==> src/rtl/fb_phase_detector_if.sv <==
// ----------------------------------------------------------------------------
// fb_phase_detector_if
// Purpose : groups the sampled clock inputs and the loop-filter facing
//           outputs of fb_phase_detector into one bundle.
// Signals :
//   ref_in    reference clock (asynchronous to the system clock)
//   fb_in     divided feedback clock (asynchronous to the system clock)
//   up, dn    steering levels towards the loop filter
//   phase_err signed edge-to-edge difference, positive = feedback lags
//   err_valid one-cycle pulse, phase_err updated
//   slip      one-cycle pulse alongside err_valid on cycle slip / timeout
//   lock      loop locked indicator
// Modports:
//   master  side that drives the clocks and consumes the results
//   slave   the detector itself
// ----------------------------------------------------------------------------
interface fb_phase_detector_if #(
  parameter int ERR_W = 8
);
  logic                    ref_in;
  logic                    fb_in;
  logic                    up;
  logic                    dn;
  logic signed [ERR_W-1:0] phase_err;
  logic                    err_valid;
  logic                    slip;
  logic                    lock;

  modport master (
    output ref_in, fb_in,
    input  up, dn, phase_err, err_valid, slip, lock
  );

  modport slave (
    input  ref_in, fb_in,
    output up, dn, phase_err, err_valid, slip, lock
  );
endinterface

==> src/rtl/fb_phase_detector.sv <==
// ----------------------------------------------------------------------------
// fb_phase_detector
// Purpose : digital phase/frequency detector at the end of the PLL feedback
//           path. Samples ref_in and fb_in on the fast system clock, measures
//           the signed distance between their rising edges in clk cycles,
//           drives up/dn steering levels and a lock indicator.
// Ports   :
//   clk    fast system clock, rising edge
//   rst_n  synchronous active-low reset
//   bus    fb_phase_detector_if.slave (ref_in, fb_in in; up, dn, phase_err,
//          err_valid, slip, lock out)
// Parameters:
//   ERR_W     width of phase_err; saturation value is 2^(ERR_W-1)-1
//   LOCK_TOL  largest |phase_err| still counted as in-lock
//   LOCK_CNT  consecutive in-tolerance measurements needed for lock
// ----------------------------------------------------------------------------
module fb_phase_detector #(
  parameter int ERR_W    = 8,
  parameter int LOCK_TOL = 2,
  parameter int LOCK_CNT = 4
) (
  input  logic               clk,
  input  logic               rst_n,
  fb_phase_detector_if.slave bus
);

  localparam int CNT_W = ERR_W - 1;
  localparam int LCW   = $clog2(LOCK_CNT + 1);

  // An all-ones counter is exactly 2^(ERR_W-1)-1, the saturation value.
  localparam logic        [CNT_W-1:0] ERR_MAX  = '1;
  localparam logic signed [ERR_W-1:0] ERR_POS  = $signed({1'b0, ERR_MAX});
  localparam logic signed [ERR_W-1:0] ERR_NEG  = -ERR_POS;
  localparam logic signed [ERR_W-1:0] TOL_POS  = ERR_W'(LOCK_TOL);
  localparam logic signed [ERR_W-1:0] TOL_NEG  = -TOL_POS;
  localparam logic        [LCW-1:0]   LOCK_MAX = LCW'(LOCK_CNT);

  typedef enum logic [1:0] {
    IDLE,
    REF_LEAD,
    FB_LEAD
  } state_t;

  logic ref_s1, ref_s2, ref_d;
  logic fb_s1, fb_s2, fb_d;
  logic ref_edge, fb_edge;

  state_t                  state, state_n;
  logic [CNT_W-1:0]        cnt, cnt_n;
  logic signed [ERR_W-1:0] cnt_s;

  logic                    meas_valid;
  logic                    meas_slip;
  logic signed [ERR_W-1:0] meas_err;

  logic                    up_q, dn_q;
  logic signed [ERR_W-1:0] phase_err_q;
  logic                    err_valid_q, slip_q, lock_q;
  logic [LCW-1:0]          lock_cnt, lock_cnt_n;
  logic                    in_tol;

  // Both inputs go through identical two-flop synchronizers followed by a
  // delay flop, so the edge detectors see the same latency and the relative
  // edge timing survives the clock-domain crossing.
  always_ff @(posedge clk) begin
    if (!rst_n) begin
      ref_s1 <= 1'b0;
      ref_s2 <= 1'b0;
      ref_d  <= 1'b0;
      fb_s1  <= 1'b0;
      fb_s2  <= 1'b0;
      fb_d   <= 1'b0;
    end else begin
      ref_s1 <= bus.ref_in;
      ref_s2 <= ref_s1;
      ref_d  <= ref_s2;
      fb_s1  <= bus.fb_in;
      fb_s2  <= fb_s1;
      fb_d   <= fb_s2;
    end
  end

  assign ref_edge = ref_s2 & ~ref_d;
  assign fb_edge  = fb_s2 & ~fb_d;
  assign cnt_s    = $signed({1'b0, cnt});

  // State, counter and all registered outputs. up/dn are loaded from the
  // next state so that they track the FSM state cycle for cycle.
  always_ff @(posedge clk) begin
    if (!rst_n) begin
      state       <= IDLE;
      cnt         <= '0;
      up_q        <= 1'b0;
      dn_q        <= 1'b0;
      phase_err_q <= '0;
      err_valid_q <= 1'b0;
      slip_q      <= 1'b0;
      lock_cnt    <= '0;
      lock_q      <= 1'b0;
    end else begin
      state       <= state_n;
      cnt         <= cnt_n;
      up_q        <= (state_n == REF_LEAD);
      dn_q        <= (state_n == FB_LEAD);
      err_valid_q <= meas_valid;
      slip_q      <= meas_slip;
      if (meas_valid) begin
        phase_err_q <= meas_err;
      end
      lock_cnt    <= lock_cnt_n;
      lock_q      <= (lock_cnt_n == LOCK_MAX);
    end
  end

  // Measurement FSM. A lagging edge always takes priority over a repeated
  // leading edge in the same cycle, so a genuine measurement is never turned
  // into a slip. A repeated leading edge restarts the count at 1 because that
  // edge itself becomes the new reference point.
  always_comb begin
    state_n    = state;
    cnt_n      = cnt;
    meas_valid = 1'b0;
    meas_slip  = 1'b0;
    meas_err   = '0;
    case (state)
      IDLE: begin
        cnt_n = '0;
        if (ref_edge && fb_edge) begin
          meas_valid = 1'b1;
        end else if (ref_edge) begin
          state_n = REF_LEAD;
          cnt_n   = CNT_W'(1);
        end else if (fb_edge) begin
          state_n = FB_LEAD;
          cnt_n   = CNT_W'(1);
        end
      end
      REF_LEAD: begin
        if (fb_edge) begin
          meas_valid = 1'b1;
          meas_err   = cnt_s;
          state_n    = IDLE;
          cnt_n      = '0;
        end else if (ref_edge) begin
          meas_valid = 1'b1;
          meas_slip  = 1'b1;
          meas_err   = ERR_POS;
          cnt_n      = CNT_W'(1);
        end else if (cnt == ERR_MAX) begin
          meas_valid = 1'b1;
          meas_slip  = 1'b1;
          meas_err   = ERR_POS;
          state_n    = IDLE;
          cnt_n      = '0;
        end else begin
          cnt_n = cnt + CNT_W'(1);
        end
      end
      FB_LEAD: begin
        if (ref_edge) begin
          meas_valid = 1'b1;
          meas_err   = -cnt_s;
          state_n    = IDLE;
          cnt_n      = '0;
        end else if (fb_edge) begin
          meas_valid = 1'b1;
          meas_slip  = 1'b1;
          meas_err   = ERR_NEG;
          cnt_n      = CNT_W'(1);
        end else if (cnt == ERR_MAX) begin
          meas_valid = 1'b1;
          meas_slip  = 1'b1;
          meas_err   = ERR_NEG;
          state_n    = IDLE;
          cnt_n      = '0;
        end else begin
          cnt_n = cnt + CNT_W'(1);
        end
      end
      default: begin
        state_n = IDLE;
        cnt_n   = '0;
      end
    endcase
  end

  // Lock qualification works on the registered measurement, so lock moves
  // one cycle after the err_valid pulse it reacts to.
  always_comb begin
    in_tol     = (phase_err_q <= TOL_POS) && (phase_err_q >= TOL_NEG);
    lock_cnt_n = lock_cnt;
    if (err_valid_q) begin
      if (in_tol && !slip_q) begin
        if (lock_cnt != LOCK_MAX) begin
          lock_cnt_n = lock_cnt + LCW'(1);
        end
      end else begin
        lock_cnt_n = '0;
      end
    end
  end

  assign bus.up        = up_q;
  assign bus.dn        = dn_q;
  assign bus.phase_err = phase_err_q;
  assign bus.err_valid = err_valid_q;
  assign bus.slip      = slip_q;
  assign bus.lock      = lock_q;

endmodule

==> src/flat_wrapper.sv <==
// flat-port wrapper written by rule: the top's interface ports become plain ports
module fb_phase_detector_flat 
#(
  parameter int ERR_W    = 8,
  parameter int LOCK_TOL = 2,
  parameter int LOCK_CNT = 4
)
  (clk, rst_n, bus_ref_in, bus_fb_in, bus_up, bus_dn, bus_phase_err, bus_err_valid, bus_slip, bus_lock);
  fb_phase_detector_if #(.ERR_W(ERR_W)) bus_i ();
  input  logic clk;
  input  logic rst_n;
  input wire logic [$bits(bus_i.ref_in)-1:0] bus_ref_in;
  input wire logic [$bits(bus_i.fb_in)-1:0] bus_fb_in;
  output wire logic [$bits(bus_i.up)-1:0] bus_up;
  output wire logic [$bits(bus_i.dn)-1:0] bus_dn;
  output wire logic [$bits(bus_i.phase_err)-1:0] bus_phase_err;
  output wire logic [$bits(bus_i.err_valid)-1:0] bus_err_valid;
  output wire logic [$bits(bus_i.slip)-1:0] bus_slip;
  output wire logic [$bits(bus_i.lock)-1:0] bus_lock;
  assign bus_i.ref_in = bus_ref_in;
  assign bus_i.fb_in = bus_fb_in;
  assign bus_up = bus_i.up;
  assign bus_dn = bus_i.dn;
  assign bus_phase_err = bus_i.phase_err;
  assign bus_err_valid = bus_i.err_valid;
  assign bus_slip = bus_i.slip;
  assign bus_lock = bus_i.lock;
  fb_phase_detector #(.ERR_W(ERR_W), .LOCK_TOL(LOCK_TOL), .LOCK_CNT(LOCK_CNT)) u_core (.clk(clk), .rst_n(rst_n), .bus(bus_i));
endmodule
==> config.mk <==
export PLATFORM = ihp-sg13g2
export DESIGN_NAME = fb_phase_detector_flat
export DESIGN_NICKNAME = d
export VERILOG_FILES = /design/src/rtl/fb_phase_detector_if.sv /design/src/rtl/fb_phase_detector.sv /design/src/flat_wrapper.sv
export SDC_FILE = /design/constraint.sdc
export NUM_CORES = 1
export LEC_CHECK = 0
export BUFFER_PORTS_ARGS = -buffer_cell sg13g2_buf_1
export CAP_MARGIN = 20
export CORE_MARGIN = 20
export CORE_UTILIZATION = 60
export CTS_BUF_LIST = sg13g2_buf_4
export DETAILED_ROUTE_END_ITERATION = 10
export PLACE_DENSITY = 0.93
export SLEW_MARGIN = 10
export SYNTH_ARGS = -nofsm -noshare
export SYNTH_HDL_FRONTEND = slang
export SYNTH_SLANG_ARGS = --single-unit
export TNS_END_PERCENT = 20
==> constraint.sdc <==
create_clock -name clk -period 2.4 [get_ports clk]
set_clock_uncertainty 0.2 [all_clocks]
set_input_delay 0.12 -clock clk [delete_from_list [all_inputs] [get_ports clk]]
set_output_delay 0.12 -clock clk [all_outputs]
set_load 0.005 [all_outputs]
## After elaboration in Yosys (flattened, before gate mapping)

Cells that the tools add are included.

| operators by class | value |
|---|---|
| multiplexer cells | 38 |
| bitwise operators | 4 |
| reduce and logical (&&, ||, !) cells | 5 |
| add/sub/neg operators | 3 |
| magnitude comparators | 2 |
| equality and inequality tests | 7 |

Operators by type and width:

| kind | number |
|---|---|
| 7-bit two-way mux | 8 |
| 8-bit two-way mux | 5 |
| 7-bit case mux with 3 select lines | 1 |
| 2-bit two-way mux | 8 |
| 8-bit case mux with 2 select lines | 1 |
| 1-bit two-way mux | 9 |
| 3-bit two-way mux | 3 |
| 8-bit by 2-bit >= comparator with 1-bit output (second input constant) | 1 |
| 8-bit by 3-bit less-or-equal comparator with 1-bit output (second input constant) | 1 |
| 7-bit negation with 8-bit output | 1 |
| 7-bit by 1-bit adder with 7-bit output (second input constant) | 1 |
| 7-bit == test (second input constant) | 1 |
| 2-bit case mux with 3 select lines | 1 |
| 2-bit by 1-bit == test with 1-bit output (second input constant) | 2 |
| 2-bit == test (second input constant) | 2 |
| 3-bit by 1-bit adder with 3-bit output (second input constant) | 1 |
| 3-bit == test (second input constant) | 1 |
| 1-bit logical AND | 3 |
| 3-bit inequality test (second input constant) | 1 |
| 1-bit case mux with 3 select lines | 1 |
| 1-bit AND | 2 |
| 2-bit zero test | 1 |
| 1-bit inverter | 2 |
| 1-bit case mux with 2 select lines | 1 |
| 1-bit zero test | 1 |

| storage, ports and cells | value |
|---|---|
| register bits | 31 |
| bits of input ports | 4 |
| logic and storage cells | 74 |

## Depth between registers and ports, before layout

Gate-level depths: netlist (run 1).

| logic depth | value |
|---|---|
| depth after elaboration | 7 |
| depth in mapped cells | 8 |
| depth with buffers taken out | 5 |

## Least setup slack after synthesis (run 1)

No wires, ideal clock.

| timing path | value |
|---|---|
| path kind | register to register |
| from | reg u_core.cnt[1] |
| to | reg u_core.phase_err_q[7], in the netlist u_core.bus.phase_err[7] |
| path buffers | 3 |
| path slack | 1,040 ps |
| required time | 2,082 ps |
| cell stages (with the launch flop) | 9 |
| arrival | 1,041 ps |
| clock period less this slack | 1,360 ps |
| cell sequence | dfrbpq_1 -> buf_8 -> and4_1 -> buf_8 -> nand2_2 -> a221oi_1 -> buf_4 -> or2_1 -> and3_1 |

| on the way | value |
|---|---|
| longest elaborated chain between the ends | 5 |
| elaborated cells between the ends (all ways) | 12 |

Ends and longest elaborated chain:

| element | line | text |
|---|---|---|
| start, declared | fb_phase_detector.sv:49 | `logic [CNT_W-1:0] cnt, cnt_n;` |
| start signal, assigned | fb_phase_detector.sv:102 | `cnt <= cnt_n;` |
| parallel branches: the longest is 5 deep, another holds 7-bit negation with 8-bit output | -- |  |
| end signal, assigned | fb_phase_detector.sv:108 | `phase_err_q <= meas_err;` |
| end, declared | fb_phase_detector.sv:57 | `logic signed [ERR_W-1:0] phase_err_q;` |

Several ways; the timed one is not identified.
A chain may end at the register's enable or synchronous reset.

## Worst setup path after layout (run 1)

Ends and elaborated chain as after synthesis.

==> run summary, run 1 <==
The number of max-fanout violations in the final report came out at 0. Setup repair after global routing left no endpoint under its margin. The number of buffers and inverters on the critical path is 1. The cell area reported after detailed placement is 3130 um^2.

The via count of the first global-routing pass is 1342. The number of detailed-route iterations in the first pass came out at 4. The commonest cells after synthesis are dfrbpq_1 (29), nor2_1 (24), a21oi_1 (13), o21ai_1 (13). For the finished layout, the period the worst path requires is 1.66 ns. The clock slew seen by the registers of the worst setup and hold paths came out at 0.04 ns. The clock latency on the worst-skew pair came out at 0.21 ns. Tap insertion was completed with 0 tapcells. The number of maximum-capacitance violations came out at 0. The die is 109 um wide. The power density over the cells is 297 nW/um^2.

The worst IR drop on VDD is 1.66 mV. The signal arrival time at the worst endpoint came out at 1.55 ns. The kind of start point of the critical path is a register.

The tree is rooted in a buf_4. After synthesis, the largest family of logic cells by area is simple AND/OR/NAND/NOR gates. For the pin with the worst max-slew slack, the measured transition is 0.356 ns. The count of yosys warnings during synthesis is 1.

Clock tree synthesis inserted a total of 9 buffers. The fraction of the mapped netlist area in compound gates is 0.145. Synthesis inferred 29 register bits. The total via count in the routed design is 1431. In this run the deepest clock path goes through 2 buffers. The standby leakage power came out at 0.0885 uW. The placement row count is 17. The routed design has 4.75 mm of wire.

The simple logic cell fraction of the synthesized area came out at 0.245. The type of the worst setup path is register to register. The largest net degree at the start of global routing came out at 9. The overall fraction of global-route tracks in use came out at 0.0578. The maximum clock rate is 602 MHz. The wire length on Metal2 came out at 2.53 mm. The dominant register cell in the synthesized netlist is dfrbpq_1. The synthesized instance count came out at 175. The max-slew violation total from the final report is 0.

The routed length per instance is 20.3 um. The die is 109 um tall. The DRC violation count after routing came out at 0. Setup total negative slack on the finished layout was measured at 0 ns. In this run the remaining antenna-violating nets after routing total 0.

The mapped netlist covers 2850 um^2. The number of different library cells used by synthesis comes to 31. Routability-driven placement finished with a final weighted congestion of 0.527. For this design, the slowest cell found on the critical path is and4_1. Of the total synthesized cell area, the portion taken by XOR and XNOR cells is 0.0407.

The core footprint came out at 4410 um^2. In the finished design, the share of the clock period the worst path needs comes to 0.692. The count of buffers from port buffering came out at 16.

The share of the core filled with cells in the final layout is 0.753. Averaged over all synthesized cells, the footprint is 16.3 um^2. Traced cell by cell, the critical path runs through and4_1 > nand2_2 > a221oi_1 > buf_1 > or2_1 > and3_1.

The wire-length estimate of the detail-placed layout is 3.66 mm. The first global-routing pass estimated 7.68 mm of wire. The number of antenna violations at the first check in global routing was 0.

The final count of negative-setup-slack endpoints came out at 0. The highest cell delay on the worst timing path came out at 0.29 ns. The cell area after layout is 3320 um^2. The run finished with clean final reports.

The starting density of the core is 0.646. The synthesized design spends more area on one cell type than any other, namely dfrbpq_1. The share of the Yosys chip area taken by registers is 0.498. The number of diodes came out at 0. The number of clock sinks is 29. The peak fanout along the critical path is 8. The share of synthesized area spent on multiplexers is 0.0127. The amount of wire on Metal4 after detailed routing came out at 257 um. Grouping stages by cell kind, the critical path spends the most delay in simple AND/OR/NAND/NOR gates. STA classifies the critical path endpoint as a register. For this run, the post-layout net count is 237. The top-area cell type share of the netlist area came out at 0.498. The tightest min-delay check is of the register to register type. TritonCTS built the clock tree. The area growth from synthesis to layout is 16.6%. Headroom to the max-slew limit came out at 0.858.

After synthesis, the cell types taking the most area are dfrbpq_1 (50%), nor2_1 (6.1%), a221oi_1 (4.6%). The count of final hold-check violations came out at 0. The ratio of routed vias to standard cells came out at 6.12. Among all cell types in the netlist, the one instantiated most often is dfrbpq_1. Once the clock tree was built, the setup fixing pass inserted 0 buffers. The layout cell share with drive strength beyond 1 is 0.0470. The data required time at the worst endpoint came out at 2.29 ns. The boundary pin count is 17. The floorplan die area came out at 11900 um^2. The total number of H-tree levels came out at 3. The final global-route overflow total came out at 0. The Metal3 wire length came out at 1.94 mm. The starting DRC count in detailed routing came out at 138.
## layout by cell type (no fill, tap or decap), drive strengths merged, types with 4 or more instances in the layout
cell type / n
dfrbpq: 29
xor2: 4
and2: 8
a221oi: 9
nor4: 4
nand4: 4
nor2b: 4
nor3: 8
nand2b: 7
buf: 34
nand2: 8
inv: 12
xnor2: 4
o21ai: 13
a21oi: 13
nor2: 24
tiehi: 29
## worst register-to-register path: stages, from the launching register on
cell and delay [ns]:
dfrbpq_1 0.26, and4_1 0.29, nand2_2 0.13, a221oi_1 0.23
buf_1 0.20, or2_1 0.11, and3_1 0.12
## where the power goes
group	total (uW)	internal (uW)	switching, uW
clock network	250	140	110
registers	676	669	7.22
logic	60.0	22.8	37.1
total	986	832	154
## cell families after synthesis
group / after synthesis
DFF: 29
muxes: 2
and+or+nand+nor: 78
buffers and inverters: 18
AOI/OAI and AO/OA: 39
other: 1
xor gates and xnor gates: 8
## routing by layer
| metal | share of wire | GRT usage |
|---|---|---|
| Metal5 | 0.0046 | 0 |
| Metal2 | 0.53 | 0.157 |
| Metal4 | 0.054 | 0 |
| Metal3 | 0.41 | 0.0836 |
## timing repair
item                                   CTS  global route
resized for setup                        0             0
hold buffers                             3             0
endpoints found under the hold margin    5             0
## per-stage QoR
step,std cells,total power (uW),hold slack (ns),setup WS (ns)
final,234,986,0.0637,0.740
after global routing,234,1020,0.0744,0.617
after CTS,234,992,0.0681,0.750
after detailed placement,219,738,0.0581,0.765
after global placement,219,735,0.0550,0.863
after floorplan,203,723,0.0113,1.04
## sequential cells by signal, indices dropped and copies added, names as in the netlist
signal and count:
u_core.cnt 7, u_core.ref_s1 1, u_core.fb_d 1, u_core.fb_s1 1, u_core.lock_cnt 3, u_core.bus.phase_err 8, u_core.ref_s2 1, u_core.bus.err_valid 1
u_core.bus.slip 1, u_core.fb_s2 1, u_core.bus.dn 1, u_core.bus.lock 1, u_core.bus.up 1, u_core.ref_d 1
## path summary, 6_finish.rpt
| check | slack, ns | cells after the start | endpoint | start |
|---|---|---|---|---|
| worst min register to register | 0.06 | 1 | u_core.ref_s2 | u_core.ref_s1 |
| worst min-delay path | 0.06 | 1 | u_core.ref_s2 | u_core.ref_s1 |
| worst max-delay path | 0.74 | 6 | u_core.bus.phase_err[7] | u_core.cnt[1] |
| worst max register to register | 0.74 | 6 | u_core.bus.phase_err[7] | u_core.cnt[1] |
## area by class of cell
class	count	area, um^2
Timing Repair Buffer	28	230
Clock inverter	3	16.3
Fill cell	180	1090
Clock buffer	9	131
Multi-Input combinational cell	127	1260
Sequential cell	29	1420
Inverter	9	49.0
Tie cell	29	210
Power figures use the tool's default switching activity.
==> run 2: changes to the inputs <==
--- a/config.mk
+++ b/config.mk
@@ -5,13 +5,14 @@
 export SDC_FILE = /design/constraint.sdc
 export NUM_CORES = 1
 export LEC_CHECK = 0
+export ABC_AREA = 1
 export BUFFER_PORTS_ARGS = -buffer_cell sg13g2_buf_1
 export CAP_MARGIN = 20
 export CORE_MARGIN = 20
-export CORE_UTILIZATION = 60
+export CORE_UTILIZATION = 54
 export CTS_BUF_LIST = sg13g2_buf_4
 export DETAILED_ROUTE_END_ITERATION = 10
-export PLACE_DENSITY = 0.93
+export PLACE_DENSITY = 0.88
 export SLEW_MARGIN = 10
 export SYNTH_ARGS = -nofsm -noshare
 export SYNTH_HDL_FRONTEND = slang
==> constraint.sdc (replaced) <==
create_clock -name clk -period 1.5 [get_ports clk]
set_clock_uncertainty 0.2 [all_clocks]
set_input_delay 0.075 -clock clk [delete_from_list [all_inputs] [get_ports clk]]
set_output_delay 0.075 -clock clk [all_outputs]
set_load 0.005 [all_outputs]
==> run summary, run 2 <==
Run status: finished, final reports clean (unchanged). The count of yosys warnings during synthesis came out at 1 (unchanged). The final global-route overflow total came out at 0 (unchanged). The placement row count came out at 18 (was 17). The count of buffers from port buffering is 16 (unchanged).

The worst IR drop on VDD was 4.00 mV (was 1.66 mV). The register area is 1420 um^2 (unchanged). The number of flip-flops in the largest register came out at 8 (unchanged).

The measured slew at the worst slew-check pin came out at 0.213 ns (was 0.356 ns). The count of nets left with antenna violations after detail routing came out at 0 (unchanged). The portion of the post-synthesis area used by sequential elements is 0.479 (was 0.498).

The clock slew seen by the registers of the worst setup and hold paths is 0.04 ns (about the same). The synthesized instance count came out at 213 (was 175). The global placement routability congestion is 0.464 (was 0.527). The overall fraction of global-route tracks in use was 0.0548 (was 0.0578). The final worst-path cycle share is 0.918 (was 0.692). The floorplan die area came out at 13000 um^2 (was 11900 um^2). The via count of the first global-routing pass came out at 1425 (was 1342).

The number of maximum-capacitance violations came to 0 (unchanged). The origin of the worst setup path was u_core.cnt[0] (was u_core.cnt[1]). The root cell of the clock tree is buf_4 (unchanged). The detailed placer's ending HPWL came out at 3.48 mm (was 3.66 mm). The cell repeated most along the worst path is nand2_2.

The critical path's slowest cell is dfrbpq_1 (was and4_1). The number of well taps came out at 0 (unchanged). The peak fanout along the critical path came to 7 (was 8). The number of diodes was 0 (unchanged). The final-stage net count is 281 (was 237). The starting density of the core is 0.590 (was 0.646). The ratio of routed vias to standard cells came out at 5.12 (was 6.12).

The TritonCTS clock tree is built (unchanged). The mapped cell area came to 2970 um^2 (was 2850 um^2). The number of max-fanout violations in the final report came out at 0 (unchanged). The number of clock sinks is 29 (unchanged). The largest net degree at the start of global routing was 9 (unchanged). The setup slack of the most critical reg-to-reg path came out at 0.12 ns (was 0.74 ns). The worst reg2reg path depth is 9 (was 6).

The number of detailed-route iterations in the first pass came out at 4 (unchanged). The data required time at the worst endpoint is 1.39 ns (was 2.29 ns). The post-synthesis average cell area came to 13.9 um^2 (was 16.3 um^2). The kind of start point of the critical path is a register (unchanged). The highest cell delay on the worst timing path is 0.23 ns (was 0.29 ns). The destination of the critical timing path is u_core.bus.phase_err[2] (was u_core.bus.phase_err[7]).

The max-slew violation total from the final report is 0 (unchanged). The core footprint came out at 5030 um^2 (was 4410 um^2). The routed length per instance came out at 16.7 um (was 20.3 um). The worst hold-check path type was register to register (unchanged).

The synthesis-to-layout area growth came out at 17.9% (was 16.6%). The multi-input combinational cell area is 1280 um^2 (was 1260 um^2). The flip-flop and latch count after synthesis came out at 29 (unchanged). The boundary pin count came out at 17 (unchanged). The top-area cell type share of the netlist area is 0.479 (was 0.498). The signal arrival time at the worst endpoint is 1.27 ns (was 1.55 ns). The total number of H-tree levels came out at 3 (unchanged). The die span in y is 114 um (was 109 um).

The total via count in the routed design is 1424 (was 1431). The launch point of the worst reg-to-reg path is u_core.cnt[0] (was u_core.cnt[1]). The normalized max-slew margin is 0.915 (was 0.858). The post-detailed-routing wire length is 4.64 mm (was 4.75 mm). Cells along the critical path: nand2_2 > nor3_2 > nand4_1 > nand3_1 > nand2_2 > buf_8 > nand2_2 > nand2_2 > nor2_1 (was and4_1 > nand2_2 > a221oi_1 > buf_1 > or2_1 > and3_1). Commonest non-fill, non-tap cells in the layout: nor2_1 (36), nand2_1 (35), inv_1 (33) (was dfrbpq_1 (29), tiehi (29), buf_1 (25)). The share of the core filled with cells in the final layout is 0.695 (was 0.753). The standby leakage power is 0.112 uW (was 0.0885 uW). The deepest clock path buffer count came to 2 (unchanged). The number of antenna violations at the first check in global routing came out at 0 (unchanged).

Leading post-synthesis cells by instance count: nand2_1 (36), nor2_1 (36), inv_1 (30) (was dfrbpq_1 (29), nor2_1 (24), a21oi_1 (13), o21ai_1 (13)). The number of buffers added by the clock tree synthesis step is 9 (unchanged). The power density over the cells is 476 nW/um^2 (was 297 nW/um^2).

The biggest area consumer among synthesized cells is dfrbpq_1 (unchanged). The total power draw is 1660 uW (was 986 uW). The final period demand of the worst path is 1.38 ns (was 1.66 ns). The final-layout fill cell count is 249 (was 180). The library cell used most frequently in the layout, excluding fill and tap cells, is nor2_1. Top cells by area in the synthesized netlist: dfrbpq_1 (48%), nand2_1 (8.8%), nor2_1 (8.8%) (was dfrbpq_1 (50%), nor2_1 (6.1%), a221oi_1 (4.6%)). The count of final hold-check violations came to 0 (unchanged). The clock latency on the worst-skew pair is 0.22 ns (was 0.21 ns). The final count of negative-setup-slack endpoints is 0 (unchanged). The unique cell type count in the Yosys netlist came out at 24 (was 31).

The dominant register cell in the synthesized netlist is dfrbpq_1 (unchanged). The starting DRC count in detailed routing came out at 89 (was 138). The type of the worst setup path was register to register (unchanged). The floorplan die width came to 114 um (was 109 um). The end of the worst register-to-register path is u_core.bus.phase_err[2] (was u_core.bus.phase_err[7]).

The layout cell share with drive strength beyond 1 came out at 0.119 (was 0.0470). The DRC violation count after routing was 0 (unchanged). The endpoint type of the worst setup path is a register (unchanged). The maximum clock rate is 726 MHz (was 602 MHz). The first-pass GRT wire length is 7.73 mm (was 7.68 mm).
run 2: cell count changes after synthesis, moves of 3 or more:
cell / delta
nor3_1: -3
xnor2_1: -3
buf_1: -3
nand3_1: +15
nor4_1: -3
a221oi_1: -8
nand2b_1: -3
o21ai_1: -8
xor2_1: -4
nand2_1: +29
inv_1: +21
and2_1: -8
nand2_2: +13
nor2_1: +12
run 2: what timing repair did:
| item | in CTS | in global routing |
|---|---|---|
| resized for setup | 0 | 1 |
| endpoints found under the hold margin | 7 | 0 |
| setup buffers | 0 | 3 |
| endpoints found under the setup margin | 0 | 8 |
| hold buffers | 3 | 0 |
run 2: worst min-delay path by stage:
stage                             start             to  slack [ns]  cells after the start
after floorplan               bus_fb_in   u_core.fb_s1       -0.04                      2
after global placement       bus_ref_in  u_core.ref_s1        0.02                      3
after detailed placement      bus_fb_in   u_core.fb_s1        0.02                      3
after CTS                 u_core.ref_s1  u_core.ref_s2        0.06                      2
after global routing      u_core.ref_s1  u_core.ref_s2        0.07                      2
final                      u_core.fb_s2    u_core.fb_d        0.06                      2
run 2: cells by family (layout without fill, tap and decap cells):
family	Yosys count	after routing	synth area share
compound gates	20	20	0.0636
xor+xnor	1	1	0.00489
buf+inv	36	73	0.0875
flops	29	29	0.479
other cells	1	29	0.00245
simple gates	126	126	0.363
run 2: where the power goes:
part	switching (uW)	internal [uW]
logic	94.1	62.5
clock network	182	225
registers	14.7	1090
total	291	1370
run 2: worst max-delay path, delay by kind of cell (launching register included):
| family | cells | cell delay [ns] |
|---|---|---|
| buffers and inverters | 1 | 0.10 |
| flip-flops | 1 | 0.23 |
| AND/OR/NAND/NOR | 8 | 0.71 |
run 2: through the flow:
step / hold slack, ns / setup TNS, ns / cell area [um^2] / std cells / worst slack [ns]
final: 0.0569 / 0 / 3500 / 278 / 0.122
after detailed placement: 0.0221 / 0 / 3270 / 260 / 0.0620
after CTS: 0.0607 / 0 / 3470 / 275 / 0.0504
after global routing: 0.0674 / -0.0411 / 3500 / 278 / -0.0333
after global placement: 0.0180 / 0 / 3270 / 260 / 0.172
after floorplan: -0.0419 / 0 / 3170 / 241 / 0.110
run 2: cell type report:
cell class / instances / share of cell area
tie cells: 29 / 0.0602
flip-flops and latches: 29 / 0.406
inverters: 32 / 0.0519
clock inverters: 3 / 0.00467
multi-input cells: 147 / 0.367
clock buffers: 9 / 0.0374
repair buffers: 29 / 0.0727
run 2: routing by layer:
layer	global-route usage	part of all wire	routed length, um
Metal4	0	0.048	224
Metal2	0.145	0.55	2560
Metal5	0	0	0
Metal3	0.0821	0.40	1850
